File: src/rtl/des_block_loader.sv
// Packs a byte stream into 64-bit DES blocks/keys with a one-block output register.
// Optional macro DES_PARITY_CHECK_EN adds per-block DES odd-parity checking.
module des_block_loader #(
  parameter bit MSB_FIRST = 1'b1
) (
  input  logic        clk,
  input  logic        rst,
  input  logic        in_valid,
  input  logic [7:0]  in_byte,
  output logic        in_ready,
  input  logic        abort,
  output logic        out_valid,
  output logic [63:0] out_block,
  input  logic        out_ready,
  output logic        out_parity_err,
  output logic [3:0]  fill
);

  logic [2:0]  count_q, count_d;
  logic [63:0] partial_q, partial_d;
  logic [63:0] block_q, block_d;
  logic        valid_q, valid_d;
  logic        accept, last;
  logic [63:0] shifted;

  // Refuse the 8th byte only when the output register cannot be freed this cycle.
  assign in_ready = !abort && !((count_q == 3'd7) && valid_q && !out_ready);
  assign accept   = in_valid && in_ready;
  assign last     = accept && (count_q == 3'd7);
  assign shifted  = MSB_FIRST ? {partial_q[55:0], in_byte} : {in_byte, partial_q[63:8]};

  always_comb begin
    count_d   = count_q;
    partial_d = partial_q;
    block_d   = block_q;
    valid_d   = valid_q;
    if (abort) begin
      count_d   = 3'd0;
      partial_d = '0;
    end else if (accept) begin
      count_d   = count_q + 3'd1;
      partial_d = last ? '0 : shifted;
    end
    // A freshly completed block wins over the handshake so throughput has no bubble.
    if (last) begin
      block_d = shifted;
      valid_d = 1'b1;
    end else if (valid_q && out_ready) begin
      valid_d = 1'b0;
    end
  end

  always_ff @(posedge clk or negedge rst) begin
    if (!rst) begin
      count_q   <= 3'd0;
      partial_q <= '0;
      block_q   <= '0;
      valid_q   <= 1'b0;
    end else begin
      count_q   <= count_d;
      partial_q <= partial_d;
      block_q   <= block_d;
      valid_q   <= valid_d;
    end
  end

`ifdef DES_PARITY_CHECK_EN
  logic sticky_q, sticky_d;
  logic perr_q, perr_d;
  logic byte_err, sticky_upd;

  // DES key bytes carry odd parity; an even-weight byte is an error.
  assign byte_err   = ~(^in_byte);
  assign sticky_upd = ((count_q == 3'd0) ? 1'b0 : sticky_q) | byte_err;

  always_comb begin
    sticky_d = sticky_q;
    perr_d   = perr_q;
    if (abort) begin
      sticky_d = 1'b0;
    end else if (accept) begin
      sticky_d = last ? 1'b0 : sticky_upd;
    end
    if (last) begin
      perr_d = sticky_upd;
    end
  end

  always_ff @(posedge clk or negedge rst) begin
    if (!rst) begin
      sticky_q <= 1'b0;
      perr_q   <= 1'b0;
    end else begin
      sticky_q <= sticky_d;
      perr_q   <= perr_d;
    end
  end

  assign out_parity_err = perr_q;
`else
  assign out_parity_err = 1'b0;
`endif

  assign out_valid = valid_q;
  assign out_block = block_q;
  assign fill      = {1'b0, count_q};

endmodule

File: config.mk
export PLATFORM = ihp-sg13g2
export DESIGN_NAME = des_block_loader
export DESIGN_NICKNAME = d
export VERILOG_FILES = /design/src/rtl/des_block_loader.sv
export SDC_FILE = /design/constraint.sdc
export NUM_CORES = 1
export LEC_CHECK = 0
export BUFFER_PORTS_ARGS = -buffer_cell sg13g2_buf_2
export CAP_MARGIN = 10
export CELL_PAD_IN_SITES_DETAIL_PLACEMENT = 0
export CELL_PAD_IN_SITES_GLOBAL_PLACEMENT = 1
export CORE_ASPECT_RATIO = 1.75
export CORE_UTILIZATION = 30
export CTS_BUF_LIST = sg13g2_buf_4 sg13g2_buf_8
export CTS_CLUSTER_DIAMETER = 40
export DETAILED_ROUTE_END_ITERATION = 7
export PLACE_DENSITY_LB_ADDON = 0.3
export SLEW_MARGIN = 20
export SYNTH_ARGS = -nofsm -noshare
export SYNTH_HDL_FRONTEND = slang
export SYNTH_SLANG_ARGS = --single-unit
export TNS_END_PERCENT = 50
File: constraint.sdc
create_clock -name clk -period 1.25 [get_ports clk]
set_clock_uncertainty 0.05 [all_clocks]
set_input_delay 0.25 -clock clk [delete_from_list [all_inputs] [get_ports clk]]
set_output_delay 0.25 -clock clk [all_outputs]
set_load 0.03 [all_outputs]
==> results.toml, run 1 <==
[hold_path]
hold_depth = 2
whs_endpoint = "out_block[5]$_DFFE_PN0P_"
hp-class = "in -> reg"
holdCritStartpoint = "in_byte[5]"

[worst_setup_path]
required_ns = 0.95
path_class = "reg -> out"
worstRegToRegCells = 7
crit_path_max_incr_delay_ns = 0.19
reg2reg_from = "count_q[0]$_DFFE_PN0P_"
regToRegSetupSlack_ns = 0.07
path_max_fanout = 3
startpoint_type = "register"
cp-end-kind = "output port"
crit_chain = "buf_2 > and3_2 > a21oi_1 > buf_2"
critPathSlowestCell = "dfrbpq_1"
timing.rr.end = "partial_q[16]$_DFFE_PN0P_"
cp.arrival_ns = 0.89
cp_common_cell = "buf_2"

[cts]
cts_made_buffers = 49
cts_hold_buf = 0
clock_latency_ns = 0.30
ctsHtreeMaxLevel = 5
clk_path_buf_depth = 3
root_buffer = "buf_8"
cts_tree = "done"
clk_pin_slew_ns = 0.02
clock_sinks = 124

[finish]
nets = 603
syn2layout_area_growth_pct = 25.0
n_antenna_cell = 0
fin_area_um2 = 11700
drive_gt1_share_pct = 27.7

[synthesis]
synth_largest_area_cell = "dfrbpq_1"
yosysSeqAreaShare_pct = 64.8
yosys_warnings = 1
synth_most_common_cell = "dfrbpq_1"
synth_commonest_cells = "dfrbpq_1 (124), mux2_1 (64), nor3_1 (59)"
ys_ff_latch = 124
synth.area.top_cells = "dfrbpq_1 (65%), mux2_1 (12%), a21o_1 (7.6%)"
synth_area_um2 = 9380
ys.flop_type = "dfrbpq_1"
syn_inst = 409
syn_area_per_cell_um2 = 22.9
yosys.cell_types.count = 22
synth.top_cell.area_share_pct = 64.8

[floorplan]
core_um2 = 30700
dieArea_um2 = 45400
nWellTaps = 0
die_w_um = 169
std_cell_rows = 61
die_y_um = 269
ios = 84
initial_core_util_pct = 30.6

[global_route]
antenna_found_initial = 0
grt_pass1_vias = 3826
grt_start_max_net_pins = 17
track_usage_pct = 5.49
grt_pass1_wl_mm = 27.7
gr-total-overflow = 0

[flow_run]
maxCapViolations = 0

[sta]
setup_violations = 0
tightest_slew_ns = 0.230
relSlewSlack_pct = 90.8
tns_ns = 0
fin_crit_sh_pct = 95.6
maxSlewViolCount = 0
post-route-min-period_ns = 1.19
hold_viol_final = 0
drv_fanout = 1
clock.fmax_ghz = 0.837

[place]
dpl_cell_area_um2 = 10500
gp_congestion = 0.501
dpl.hpwl_mm = 13.4
portBuffers = 81

[detailed_routing]
totalWireLength_mm = 17.8
drt_iter0_drc = 120
postRouteAntennaNets = 0
vias_per_cell = 5.76
firstDrtPassIters = 4
wl_per_cell_um = 30.0
vias = 3412
drc = 0

[outcome]
violations = "fanout limit"
outcome = "complete, but fails checks"

[power_and_ir_drop]
peakVddDrop_uv = 10000
p_leak_nw = 1260
power_density_nw_per_um2 = 842
metal layers:
layer / routed length (um) / share of wire (%) / global-route usage, %
Metal3: 7700 / 43 / 8.17
Metal2: 9910 / 56 / 14.4
Metal5: 0 / 0 / 0
Metal4: 170 / 0.96 / 0
state kept, by name, summed over array words and instances, names as in the netlist:
| name | count |
|---|---|
| out_block | 64 |
| partial_q | 56 |
| count_q | 3 |
| out_valid | 1 |
report_power, final:
group / switching (mW) / internal, mW
Sequential: 0.0227 / 5.43
Clock: 1.32 / 2.87
Combinational: 0.149 / 0.0901
Total: 1.49 / 8.39
placed cells by master (no fill, tap or decap):
cell type / count
buf_8: 60
nand2_1: 1
and3_2: 1
buf_1: 45
buf_2: 94
nor2_1: 1
nor3_2: 1
mux2_1: 64
a21oi_1: 4
or2_1: 2
nand3_1: 1
nand3b_1: 2
tielo: 2
and3_1: 1
o21ai_1: 1
and2_1: 1
dfrbpq_1: 124
nor4_1: 1
a21o_1: 56
nand2b_1: 1
nor3_1: 59
buf_4: 7
inv_1: 62
nor2b_2: 1
worst max path at each step:
stage / start / end / slack, ns
floorplan: count_q[0]$_DFFE_PN0P_ / in_ready / 0.06
global placement: abort / partial_q[38]$_DFFE_PN0P_ / -0.02
detailed placement: abort / partial_q[21]$_DFFE_PN0P_ / -0.05
CTS: count_q[0]$_DFFE_PN0P_ / in_ready / 0.01
global route: count_q[0]$_DFFE_PN0P_ / partial_q[4]$_DFFE_PN0P_ / -0.01
finish: count_q[0]$_DFFE_PN0P_ / in_ready / 0.06
kinds of logic after synthesis:
family                 Yosys count  synth area share, %
DFF                            124                 64.8
other                            1               0.0774
AOI/OAI and AO/OA               61                 8.07
muxes                           64                 12.4
and+or+nand+nor                 73                 7.31
buffers and inverters           86                 7.41
metrics by stage:
step           setup slack (ns)  std cells  total power, mW  utilization [%]  hold slack (ns)
4_1_cts                  0.0101        589             9.94             38.1           0.0823
3_5_place_dp            -0.0517        535             5.74             34.3            0.256
6_report                 0.0554        592             9.88             38.2            0.103
5_1_grt                 -0.0107        592             10.2             38.2           0.0822
2_1_floorplan            0.0604        410             5.59                -            0.241
3_3_place_gp            -0.0213        534             5.73             34.3            0.249
layout make-up:
class / instances / area [um^2]
Inverter: 58 / 316
Timing Repair Buffer: 157 / 1540
Sequential cell: 124 / 6070
Tie cell: 2 / 14.5
Fill cell: 1903 / 18900
Multi-Input combinational cell: 198 / 2600
Clock inverter: 4 / 21.8
Clock buffer: 49 / 1160
critical path, delay by kind of cell, from the launching register on:
family	cells	cell delay [ns]
buffers and inverters	2	0.21
DFF	1	0.19
and+or+nand+nor	1	0.14
AOI/OAI and AO/OA	1	0.06
timing repair:
action / in CTS / in global routing
setup endpoints to repair: 1 / 19
setup buffers: 1 / 3
gates cloned: 0 / 0
resized for setup: 1 / 3
Note: power is estimated with default switching activity, not from simulation.
==> run 2, diff against run 1 <==
--- a/config.mk
+++ b/config.mk
@@ -6,14 +6,14 @@
 export NUM_CORES = 1
 export LEC_CHECK = 0
 export BUFFER_PORTS_ARGS = -buffer_cell sg13g2_buf_2
-export CAP_MARGIN = 10
 export CELL_PAD_IN_SITES_DETAIL_PLACEMENT = 0
 export CELL_PAD_IN_SITES_GLOBAL_PLACEMENT = 1
 export CORE_ASPECT_RATIO = 1.75
-export CORE_UTILIZATION = 30
+export CORE_UTILIZATION = 38
 export CTS_BUF_LIST = sg13g2_buf_4 sg13g2_buf_8
 export CTS_CLUSTER_DIAMETER = 40
 export DETAILED_ROUTE_END_ITERATION = 7
+export GPL_ROUTABILITY_DRIVEN = 1
 export PLACE_DENSITY_LB_ADDON = 0.3
 export SLEW_MARGIN = 20
 export SYNTH_ARGS = -nofsm -noshare
==> run 2 against run 1 <==
Net effect: critical endpoint unchanged; largest cell class unchanged; first-iteration DRC count rose by 15%; final cell count is 0.68% lower; sequential power is essentially flat; clock power about the same; the flow still finishes with violations (fanout limit); critical path type unchanged; design area is 0.37% lower.
==> results.toml, run 2 (synthesis results as in run 1) <==
[worst_setup_path]
cp.arrival_ns = 0.88
path_class = "reg -> out"
cp-end-kind = "output port"
path_max_fanout = 4
startpoint_type = "register"
required_ns = 0.95

[cts]
cts_tree = "done"
clk_path_buf_depth = 3
cts_made_buffers = 49
clk_pin_slew_ns = 0.02
ctsHtreeMaxLevel = 5
clock_sinks = 124
root_buffer = "buf_8"
clock_latency_ns = 0.30
cts_hold_buf = 0

[global_route]
antenna_found_initial = 0
gr-total-overflow = 0
grt_pass1_vias = 3780
grt_start_max_net_pins = 17
track_usage_pct = 6.55
grt_pass1_wl_mm = 26.9

[hold_path]
hp-class = "in -> reg"

[sta]
tightest_slew_ns = 0.223
clock.fmax_ghz = 0.849
relSlewSlack_pct = 91.1
hold_viol_final = 0
post-route-min-period_ns = 1.18
setup_violations = 0
rsz0062_at_grt = "no"
maxSlewViolCount = 0
drv_fanout = 1
fin_crit_sh_pct = 94.2

[finish]
fin_area_um2 = 11700
n_antenna_cell = 0
layout_common_cells = "dfrbpq_1 (123), buf_2 (103), mux2_1 (64)"
drive_gt1_share_pct = 29.3
post-route-util_pct = 48.5
largest_reg_flops = 64
syn2layout_area_growth_pct = 24.5
n_fill_cell = 1353
nets = 599
instances_no_fill = 588
final_common_cell = "dfrbpq_1"

[power_and_ir_drop]
peakVddDrop_uv = 8370
power_mw = 9.87
p_leak_nw = 861
power_density_nw_per_um2 = 845

[detailed_routing]
vias = 3419
drc = 0
firstDrtPassIters = 4
vias_per_cell = 5.81
drt_iter0_drc = 138
wl_per_cell_um = 29.4
postRouteAntennaNets = 0
totalWireLength_mm = 17.3

[floorplan]
dieArea_um2 = 37300
die_w_um = 154
die_y_um = 243
initial_core_util_pct = 38.9
ios = 84
core_um2 = 24100
nWellTaps = 0
std_cell_rows = 54

[outcome]
outcome = "complete, but fails checks"
violations = "fanout limit"

[place]
portBuffers = 81
gp_congestion = 0.498
dpl.hpwl_mm = 13.0
dpl_cell_area_um2 = 10500
place_inst = 532

[flow_run]
maxCapViolations = 0
[run 2: changes by cell type in the layout (fill, tap and decap cells not counted), sizes merged]
cell / previous run / this run
buf: 206 / 202
[run 2: per-layer routing]
| layer | track usage (%) | wire, um | up-vias |
|---|---|---|---|
| Metal4 | 0 | 118 | 0 |
| Metal5 | 0 | 0 | - |
| Metal3 | 9.57 | 7330 | 26 |
| Metal2 | 17.6 | 9810 | 1550 |
| Metal1 | - | - | 1843 |
[run 2: area by class of cell]
| cell class | instances | area, um^2 | share of cell area, % |
|---|---|---|---|
| inverter | 58 | 316 | 2.70 |
| multi-input combinational | 198 | 2600 | 22.3 |
| tie | 2 | 14.5 | 0.124 |
| sequential | 124 | 6080 | 52.0 |
| timing repair buffer | 153 | 1500 | 12.8 |
| clock buffer | 49 | 1160 | 9.89 |
| clock inverter | 4 | 21.8 | 0.186 |
[run 2: what timing repair did]
action,in CTS,in global routing
setup endpoints to repair,1,59
setup buffers,1,2
pin swaps,1,2
cloned,0,0
gates resized for setup,2,3
[run 2: power by group]
part / switching [mW] / total (mW) / internal, mW
combinational: 0.146 / 0.234 / 0.0883
clock: 1.32 / 4.18 / 2.87
sequential: 0.0238 / 5.45 / 5.43
[run 2: worst paths after layout]
kind                       depth (start not counted)                        end                 startpoint  slack [ns]
hold / removal                                     2   out_block[6]$_DFFE_PN0P_                 in_byte[6]         0.1
max in group asynchronous                          3  partial_q[21]$_DFFE_PN0P_                        rst        0.58
setup reg to reg                                   6  partial_q[41]$_DFFE_PN0P_     count_q[2]$_DFFE_PN0P_        0.10
setup / recovery                                   4                   in_ready      out_valid$_DFFE_PN0P_        0.07
hold reg to reg                                    1  partial_q[53]$_DFFE_PN0P_  partial_q[53]$_DFFE_PN0P_        0.25
min in group asynchronous                          1  out_block[17]$_DFFE_PN0P_                        rst        0.19
[run 2: per-stage QoR]
stage,setup WS [ns],hold slack [ns],setup TNS [ns]
finish,0.0721,0.0996,0
CTS,0.000738,0.0834,0
detailed placement,-0.0202,0.252,-0.113
global route,0.000299,0.0748,0
floorplan,0.0604,0.241,0
global placement,0.00609,0.249,0
[run 2: worst max-delay path, stage by stage (launching register included)]
cell      delay [ns]
dfrbpq_1        0.19
nor2b_2         0.12
buf_2           0.10
a21oi_1         0.07
buf_4           0.11
==> run 3, diff against run 2 <==
--- a/config.mk
+++ b/config.mk
@@ -10,11 +10,11 @@
 export CELL_PAD_IN_SITES_GLOBAL_PLACEMENT = 1
 export CORE_ASPECT_RATIO = 1.75
 export CORE_UTILIZATION = 38
-export CTS_BUF_LIST = sg13g2_buf_4 sg13g2_buf_8
 export CTS_CLUSTER_DIAMETER = 40
 export DETAILED_ROUTE_END_ITERATION = 7
 export GPL_ROUTABILITY_DRIVEN = 1
 export PLACE_DENSITY_LB_ADDON = 0.3
+export SETUP_SLACK_MARGIN = 0.1
 export SLEW_MARGIN = 20
 export SYNTH_ARGS = -nofsm -noshare
 export SYNTH_HDL_FRONTEND = slang
==> run 3 against run 2 <==
Net effect: the run still ends with fanout limit unresolved; die area is the same; final cell count grew 3.2%; routed wire length grew 2.5%; maximum frequency shrank 2.7%; largest cell class unchanged.
==> results.toml, run 3 (synthesis results as in run 1) <==
[detailed_routing]
wl_per_cell_um = 29.1
postRouteAntennaNets = 0
totalWireLength_mm = 17.7
vias_per_cell = 5.89
firstDrtPassIters = 4
vias = 3576
drc = 0
drt_iter0_drc = 155

[global_route]
grt_pass1_wl_mm = 27.5
gr-total-overflow = 0
track_usage_pct = 6.56
grt_pass1_vias = 3922
antenna_found_initial = 0
grt_start_max_net_pins = 17

[worst_setup_path]
critPathSlowestCell = "dfrbpq_2"
path_class = "reg -> out"
crit_chain = "nor2b_2 > buf_8 > a21oi_2 > buf_8"
cp-end-kind = "output port"
crit_path_max_incr_delay_ns = 0.18
cp_common_cell = "buf_8"
timing.rr.end = "partial_q[16]$_DFFE_PN0P_"
regToRegSetupSlack_ns = 0.05
startpoint_type = "register"
cp.arrival_ns = 0.91
required_ns = 0.95
reg2reg_from = "out_valid$_DFFE_PN0P_"
crit_end = "in_ready"
path_max_fanout = 2
worstRegToRegCells = 8
cp.buffers_inverters = 2
critPathTopFamily = "flip-flops"
critPathLaunch = "out_valid$_DFFE_PN0P_"
crit_cells = 4

[finish]
nets = 618
n_antenna_cell = 0
drive_gt1_share_pct = 30.5
largest_reg_flops = 64
post-route-util_pct = 52.3
seq_area_um2 = 6080
final_common_cell = "dfrbpq_1"
n_fill_cell = 1306
fin_area_um2 = 12600
instances_no_fill = 607
syn2layout_area_growth_pct = 34.3
multi_input_comb_area_um2 = 2620
layout_common_cells = "dfrbpq_1 (120), buf_2 (96), mux2_1 (64)"

[power_and_ir_drop]
sw_frac_of_total_pct = 15.1
power_density_nw_per_um2 = 873
pwr-share-clk_pct = 47.9
combinationalPowerShare_pct = 2.5
power_mw = 11.0
peakVddDrop_uv = 9200
p_leak_nw = 825
seqPwrFrac_pct = 49.6
internal-power_mw = 9.34
p_sw_mw = 1.66

[sta]
fin_crit_sh_pct = 96.9
worst_slack_ns = 0.0390
clock.fmax_ghz = 0.826
hold_viol_final = 0
maxSlewViolCount = 0
tns_ns = 0
setup_violations = 0
tightest_slew_ns = 0.228
relSlewSlack_pct = 90.9
drv_fanout = 1
rsz0062_at_grt = "yes"
hold_slack_ns = 0.0363
post-route-min-period_ns = 1.21

[outcome]
outcome = "complete, but fails checks"
violations = "fanout limit"

[cts]
cts_tree = "done"
clk_pin_slew_ns = 0.02
cts_made_buffers = 49
clock_sinks = 124
clock_latency_ns = 0.36
cts_hold_buf = 0
ctsHtreeMaxLevel = 5
clk_path_buf_depth = 3
root_buffer = "buf_8"

[floorplan]
die_w_um = 154
core_um2 = 24100
std_cell_rows = 54
die_y_um = 243
ios = 84
nWellTaps = 0
initial_core_util_pct = 38.9
dieArea_um2 = 37300

[place]
dpl.hpwl_mm = 13.2
place_inst = 541
dpl_cell_area_um2 = 10500
portBuffers = 81
pre_cts_ws_ns = 0.0120
gp_congestion = 0.495

[hold_path]
hp-class = "in -> reg"
hold_depth = 2

[flow_run]
maxCapViolations = 0
-- run 3: cell count changes in the layout (fill, tap and decap cells not counted), sizes merged --
cell / delta
buf: +19
-- run 3: what timing repair did --
action / CTS / global route
setup buffers: 4 / 9
setup endpoints to repair: 58 / 111
pin swaps: 2 / 3
cloned: 0 / 0
gates resized for setup: 12 / 42
-- run 3: worst min-delay path by stage --
| stage | slack [ns] | to | startpoint |
|---|---|---|---|
| after floorplan | 0.24 | partial_q[48]$_DFFE_PN0P_ | partial_q[48]$_DFFE_PN0P_ |
| final | 0.04 | out_block[4]$_DFFE_PN0P_ | in_byte[4] |
| after global routing | 0.01 | out_block[4]$_DFFE_PN0P_ | in_byte[4] |
| after CTS | 0.01 | out_block[2]$_DFFE_PN0P_ | in_byte[2] |
| after detailed placement | 0.25 | partial_q[52]$_DFFE_PN0P_ | partial_q[52]$_DFFE_PN0P_ |
| after global placement | 0.25 | partial_q[52]$_DFFE_PN0P_ | partial_q[52]$_DFFE_PN0P_ |
-- run 3: area by class of cell --
type,instances,area share [%]
Timing Repair Buffer,172,16.2
Tie cell,2,0.115
Clock inverter,4,0.173
Inverter,58,2.51
Sequential cell,124,48.3
Multi-Input combinational cell,198,20.8
Clock buffer,49,11.9
-- run 3: power by group through the flow --
| stage | Clock (mW) | Combinational, mW | Sequential, mW |
|---|---|---|---|
| after floorplan | 0 | 0.0828 | 5.50 |
| after global placement | 0 | 0.224 | 5.49 |
| after detailed placement | 0 | 0.232 | 5.49 |
| after CTS | 5.33 | 0.237 | 5.45 |
| after global routing | 5.55 | 0.297 | 5.46 |
| final | 5.27 | 0.272 | 5.45 |
-- run 3: metal layers --
metal   wire length, um  global-route usage, %  part of all wire [%]  up-vias
Metal1                -                      -                     -     1891
Metal2            10200                   17.6                    57     1645
Metal3             7370                   9.56                    42       40
Metal4              148                 0.0368                  0.84        0
Metal5                0                      0                     0        -
